--- config.mk ---
export PLATFORM = asap7
export DESIGN_NAME = l2_writeback_buffer
export DESIGN_NICKNAME = d
export VERILOG_FILES = /design/src/rtl/l2_writeback_buffer.sv
export SDC_FILE = /design/constraint.sdc
export NUM_CORES = 2
export LEC_CHECK = 0
export ABC_AREA = 1
export ABC_CLOCK_PERIOD_IN_PS = 620
export CAP_MARGIN = 20
export CORE_ASPECT_RATIO = 1.25
export CORE_UTILIZATION = 58
export CORNER = TC
export CTS_BUF_LIST = BUFx16f_ASAP7_75t_R
export CTS_CLUSTER_SIZE = 8
export DETAILED_ROUTE_END_ITERATION = 7
export DONT_BUFFER_PORTS = 1
export GPL_TIMING_DRIVEN = 0
export PLACE_DENSITY = 0.73
export SLEW_MARGIN = 10
export SYNTH_ARGS = -nofsm -noshare
export SYNTH_HDL_FRONTEND = slang
export SYNTH_SLANG_ARGS = --single-unit
--- constraint.sdc ---
# times in ps, capacitances in fF
create_clock -name clk -period 620 [get_ports clk]
set_input_delay 124 -clock clk [delete_from_list [all_inputs] [get_ports clk]]
set_output_delay 124 -clock clk [all_outputs]
set_load 1 [all_outputs]
--- src/rtl/l2_writeback_buffer.sv ---
// l2_writeback_buffer: eviction buffer between the L2 pmem port and memory.
// Buffers dirty lines, lets misses go first, drains when idle, forwards hits.
// Ports:
//   clk, rst                        clock, sync active-high reset
//   l2_address/l2_rdata/l2_wdata    L2-side line request and data
//   l2_read/l2_write/l2_resp        L2-side handshake (held until resp)
//   pmem_address/pmem_rdata/pmem_wdata  memory-side line request and data
//   pmem_read/pmem_write/pmem_resp  memory-side handshake
//   buf_count                       number of buffered lines
module l2_writeback_buffer #(
    parameter int DEPTH    = 4,
    parameter int s_offset = 5,
    parameter int s_line   = 256
) (
    input  logic                       clk,
    input  logic                       rst,
    input  logic [31:0]                l2_address,
    output logic [s_line-1:0]          l2_rdata,
    input  logic [s_line-1:0]          l2_wdata,
    input  logic                       l2_read,
    input  logic                       l2_write,
    output logic                       l2_resp,
    output logic [31:0]                pmem_address,
    input  logic [s_line-1:0]          pmem_rdata,
    output logic [s_line-1:0]          pmem_wdata,
    output logic                       pmem_read,
    output logic                       pmem_write,
    input  logic                       pmem_resp,
    output logic [$clog2(DEPTH+1)-1:0] buf_count
);

    localparam int PTR_W = $clog2(DEPTH);
    localparam int CNT_W = $clog2(DEPTH+1);
    localparam int TAG_W = 32 - s_offset;

    typedef enum logic [1:0] {IDLE, READ_MEM, DRAIN, RESP} state_t;

    state_t                         state_q, state_d;
    logic [PTR_W-1:0]               head_q, head_d;
    logic [PTR_W-1:0]               tail_q, tail_d;
    logic [CNT_W-1:0]               count_q, count_d;
    logic [DEPTH-1:0]               valid_q, valid_d;
    logic [DEPTH-1:0][TAG_W-1:0]    tag_q, tag_d;
    logic [DEPTH-1:0][s_line-1:0]   line_q, line_d;
    logic [s_line-1:0]              rdata_q, rdata_d;
    logic                           resp_q, resp_d;
    logic                           pread_q, pread_d;
    logic                           pwrite_q, pwrite_d;
    logic [31:0]                    paddr_q, paddr_d;
    logic [s_line-1:0]              pwdata_q, pwdata_d;

    logic [TAG_W-1:0] req_tag;
    logic             hit;
    logic [PTR_W-1:0] hit_idx;
    logic             unused_offset;

    assign req_tag       = l2_address[31:s_offset];
    assign unused_offset = ^l2_address[s_offset-1:0];

    function automatic logic [PTR_W-1:0] ptr_inc(input logic [PTR_W-1:0] p);
        return (p == PTR_W'(DEPTH-1)) ? '0 : p + 1'b1;
    endfunction

    // Tags are unique, so at most one entry can match.
    always_comb begin
        hit     = 1'b0;
        hit_idx = '0;
        for (int i = 0; i < DEPTH; i++) begin
            if (valid_q[i] && (tag_q[i] == req_tag)) begin
                hit     = 1'b1;
                hit_idx = PTR_W'(i);
            end
        end
    end

    always_comb begin
        state_d  = state_q;
        head_d   = head_q;
        tail_d   = tail_q;
        count_d  = count_q;
        valid_d  = valid_q;
        tag_d    = tag_q;
        line_d   = line_q;
        rdata_d  = rdata_q;
        resp_d   = 1'b0;
        pread_d  = pread_q;
        pwrite_d = pwrite_q;
        paddr_d  = paddr_q;
        pwdata_d = pwdata_q;

        unique case (state_q)
            IDLE: begin
                if (l2_read) begin
                    if (hit) begin
                        rdata_d = line_q[hit_idx];
                        resp_d  = 1'b1;
                        state_d = RESP;
                    end else begin
                        pread_d = 1'b1;
                        paddr_d = {req_tag, {s_offset{1'b0}}};
                        state_d = READ_MEM;
                    end
                end else if (l2_write && hit) begin
                    line_d[hit_idx] = l2_wdata;
                    resp_d          = 1'b1;
                    state_d         = RESP;
                end else if (l2_write && (count_q != CNT_W'(DEPTH))) begin
                    valid_d[tail_q] = 1'b1;
                    tag_d[tail_q]   = req_tag;
                    line_d[tail_q]  = l2_wdata;
                    tail_d          = ptr_inc(tail_q);
                    count_d         = count_q + 1'b1;
                    resp_d          = 1'b1;
                    state_d         = RESP;
                end else if (l2_write || (count_q != '0)) begin
                    // Full-buffer write stays pending; it is retried after the drain.
                    pwrite_d = 1'b1;
                    paddr_d  = {tag_q[head_q], {s_offset{1'b0}}};
                    pwdata_d = line_q[head_q];
                    state_d  = DRAIN;
                end
            end
            READ_MEM: begin
                if (pmem_resp) begin
                    pread_d = 1'b0;
                    rdata_d = pmem_rdata;
                    resp_d  = 1'b1;
                    state_d = RESP;
                end
            end
            DRAIN: begin
                if (pmem_resp) begin
                    pwrite_d        = 1'b0;
                    valid_d[head_q] = 1'b0;
                    head_d          = ptr_inc(head_q);
                    count_d         = count_q - 1'b1;
                    state_d         = IDLE;
                end
            end
            RESP: begin
                state_d = IDLE;
            end
            default: begin
                state_d = IDLE;
            end
        endcase
    end

    always_ff @(posedge clk) begin
        if (rst) begin
            state_q  <= IDLE;
            head_q   <= '0;
            tail_q   <= '0;
            count_q  <= '0;
            valid_q  <= '0;
            tag_q    <= '0;
            line_q   <= '0;
            rdata_q  <= '0;
            resp_q   <= 1'b0;
            pread_q  <= 1'b0;
            pwrite_q <= 1'b0;
            paddr_q  <= '0;
            pwdata_q <= '0;
        end else begin
            state_q  <= state_d;
            head_q   <= head_d;
            tail_q   <= tail_d;
            count_q  <= count_d;
            valid_q  <= valid_d;
            tag_q    <= tag_d;
            line_q   <= line_d;
            rdata_q  <= rdata_d;
            resp_q   <= resp_d;
            pread_q  <= pread_d;
            pwrite_q <= pwrite_d;
            paddr_q  <= paddr_d;
            pwdata_q <= pwdata_d;
        end
    end

    assign l2_rdata     = rdata_q;
    assign l2_resp      = resp_q;
    assign pmem_address = paddr_q;
    assign pmem_wdata   = pwdata_q;
    assign pmem_read    = pread_q;
    assign pmem_write   = pwrite_q;
    assign buf_count    = count_q;

endmodule

==> impl_metrics.toml <==
[sta]
finalSetupViolations = 0
final.period_utilization = 0.983
hold_viol = 0
max_slew_margin = 0.526
period_needed_ps = 610
worstMarginPinSlew_ps = 152
rsz0062_at_grt = "false"
finalWorstSetupSlack_ps = 10.3
slew_viol_final = 0
timing.setup.tns_ps = 0
skew_ps = 16.8
holdWs_ps = 20.6
fmax_mhz = 1640

[floorplan]
initial_core_util = 0.583
rows = 217
dieArea_um2 = 2990
coreArea_um2 = 2760
die_x_um = 49.1
pin_count = 1099
die-height_um = 60.9

[synthesis]
synthTopCellsByCount = "INVx1, DFFHQNx1, AOI21x1"
ys_top_cells_by_area = "DFFHQNx1, AOI21x1, NAND3x1, OAI21x1, BUFx2"
ys.flop_type = "DFFHQNx1"
ys_types = 32
yosysTopAreaCellShare = 0.306
ys_seq_elements = 1687
synth_area_leader_cell = "DFFHQNx1"
syn_area_um2 = 1610
synth_most_common_cell = "INVx1"
seq_area_frac_synth = 0.306
synthCells = 12900
yosys_warnings = 1
syn_avg_cell_area_um2 = 0.125
synthArstFlopShare = 0

[grt]
gr-total-overflow = 0
grt_pass1_wl_mm = 70.5
grt_usage = 0.196
grt_max_degree = 17
grt_pass1_vias = 107000

[setup_path]
cp.required_ps = 718
path_class = "reg -> reg"
startpoint_type = "register"
worstSetupEndpointType = "register"
cp_max_fo = 10
cp.arrival_ps = 707

[cells_and_area]
fin_cells = 13800
syn2layout_area_growth_pct = 6.38
antenna_cells = 0
final_nets = 13800
final_layout_size_suffix_gt1_frac = 0.185

[route]
dr.max_layer_used = "M7"
drt-m2-wl_mm = 16.2
final_antenna_net_count = 0
drc = 0
wire_per_inst_um = 3.66
wl_mm = 50.6
dr.pass1.iters = 8
dr_total_vias = 121000
dr_wl_m3_mm = 24.7
drt_iter0_drc = 2092
wl_m4_mm = 7.17
drt-vias-per-instance = 8.77

[power]
leakagePower_nw = 1520
max-vdd-ir-drop_mv = 3.59
power_per_cell_area_nw_per_um2 = 5990

[hold_path]
hold_path_class = "in -> reg"

[outcome]
status = "finished, final reports clean"

[clocking]
tritoncts = "done"
cts_setup_buffers = 0
clk_latency_ps = 129
clkTransAtPathRegs_ps = 10
root_buffer = "BUFx16f"
numClockSinks = 1687
ctsHtreeMaxLevel = 4
cts_buffer_depth = 4
cts_made_buffers = 236

[flow_run]
max_cap_violations = 0

[place]
port_buffers = 0
dpl.hpwl_mm = 39.6
dp_worst_setup_slack_ps = -126
dp_cells = 13500
finalWeightedCongestion = 0.657
metal layers:
| metal | up-vias | global-route usage |
|---|---|---|
| M7 | - | 0.00136 |
| M1 | 43100 | - |
| M3 | 9375 | 0.408 |
| M5 | 36 | 0.0586 |
| M6 | 12 | 0 |
| M2 | 67300 | 0.408 |
| M4 | 1416 | 0.0787 |
metrics by stage:
step / cell area, um2 / total power [mW] / util
after global placement: 1630 / 6.18 / 0.589
after floorplan: 1610 / 5.76 / -
after detailed placement: 1630 / 6.21 / 0.589
after CTS: 1710 / 10.2 / 0.620
final: 1710 / 10.3 / 0.621
after global routing: 1710 / 10.5 / 0.621
cell families (layout without fill, tap and decap cells):
| family | count (synthesis) | count (layout) | share of synthesized area |
|---|---|---|---|
| AO/OA/AOI/OAI | 4828 | 4828 | 0.358 |
| buffers and inverters | 3481 | 3842 | 0.123 |
| AND/OR/NAND/NOR | 2878 | 2878 | 0.209 |
| flip-flops | 1687 | 1687 | 0.306 |
| XOR/XNOR | 41 | 41 | 0.00409 |
| other | 1 | 5 | 0.0000272 |
area by class of cell:
| type | count | area [um2] |
|---|---|---|
| fillers | 14400 | 1050 |
| tie cells | 5 | 0.219 |
| flip-flops and latches | 1687 | 492 |
| inverters | 2009 | 88.0 |
| plain buffers | 1472 | 111 |
| multi-input cells | 7747 | 919 |
| clock buffers | 237 | 76.0 |
| repair buffers | 117 | 8.53 |
| well taps | 543 | 15.8 |
| clock inverters | 7 | 1.85 |
cells in the final DEF (no fill, tap or decap), drive strengths merged:
master / n
OA22: 1
OA211: 1
OA21: 548
NAND2: 691
AND3: 3
OR3: 4
AOI22: 28
NOR3: 6
INV: 2013
XNOR2: 25
AOI21: 1662
AO22: 302
AO21: 294
DFFHQN: 1687
XOR2: 16
TIELO: 5
OAI22: 15
NOR2: 1003
OAI21: 1436
AO221: 256
AND2: 26
CKINVDC: 3
BUF: 1826
AOI211: 285
NAND3: 1145
sequential cells by signal, summed over array words and instances, names as in the netlist:
signal and count:
pmem_address 27, pmem_wdata 256, buf_count 3, head_q 2
l2_rdata 256, line_q 1024, valid_q 4, tag_q 108
pmem_write 1, tail_q 2, l2_resp 1, pmem_read 1
state_q 2
worst max-delay path, stage by stage (launching register included):
cell and delay [ps]:
DFFHQNx1 71, NOR2x1 26, INVx1 16, NAND3x1 16
NOR2x1 16, NAND2x1 16, NOR2x1 23, NAND2x1 42
NAND2x2 38, OAI21x1 55, AOI21x1 18, BUFx2 35
INVx2 24, BUFx2 56, BUFx3 57, NAND3x1 21
AOI21x1 16
repair_timing:
action | 4_1_cts | 5_1_grt
hold endpoints to repair | 117 | 0
hold buffers | 117 | 0
endpoints found under the setup margin | 13 | 186
gates resized for setup | 1 | 12
pin swaps | 0 | 1
report_power, final:
part           switching [mW]  internal, mW
registers               0.113          3.66
clock network            1.47          2.61
logic                    1.69         0.709
total                    3.27          6.98
final timing paths:
path	from	end	slack (ps)	cells past startpoint
hold reg to reg	pmem_write	pmem_write	55	1
hold / removal	pmem_rdata[116]	l2_rdata[116]	21	3
setup / recovery	tag_q[104]	line_q[327]	10	16
setup reg to reg	tag_q[104]	line_q[327]	10	16
(Power assumes the default switching activity.)
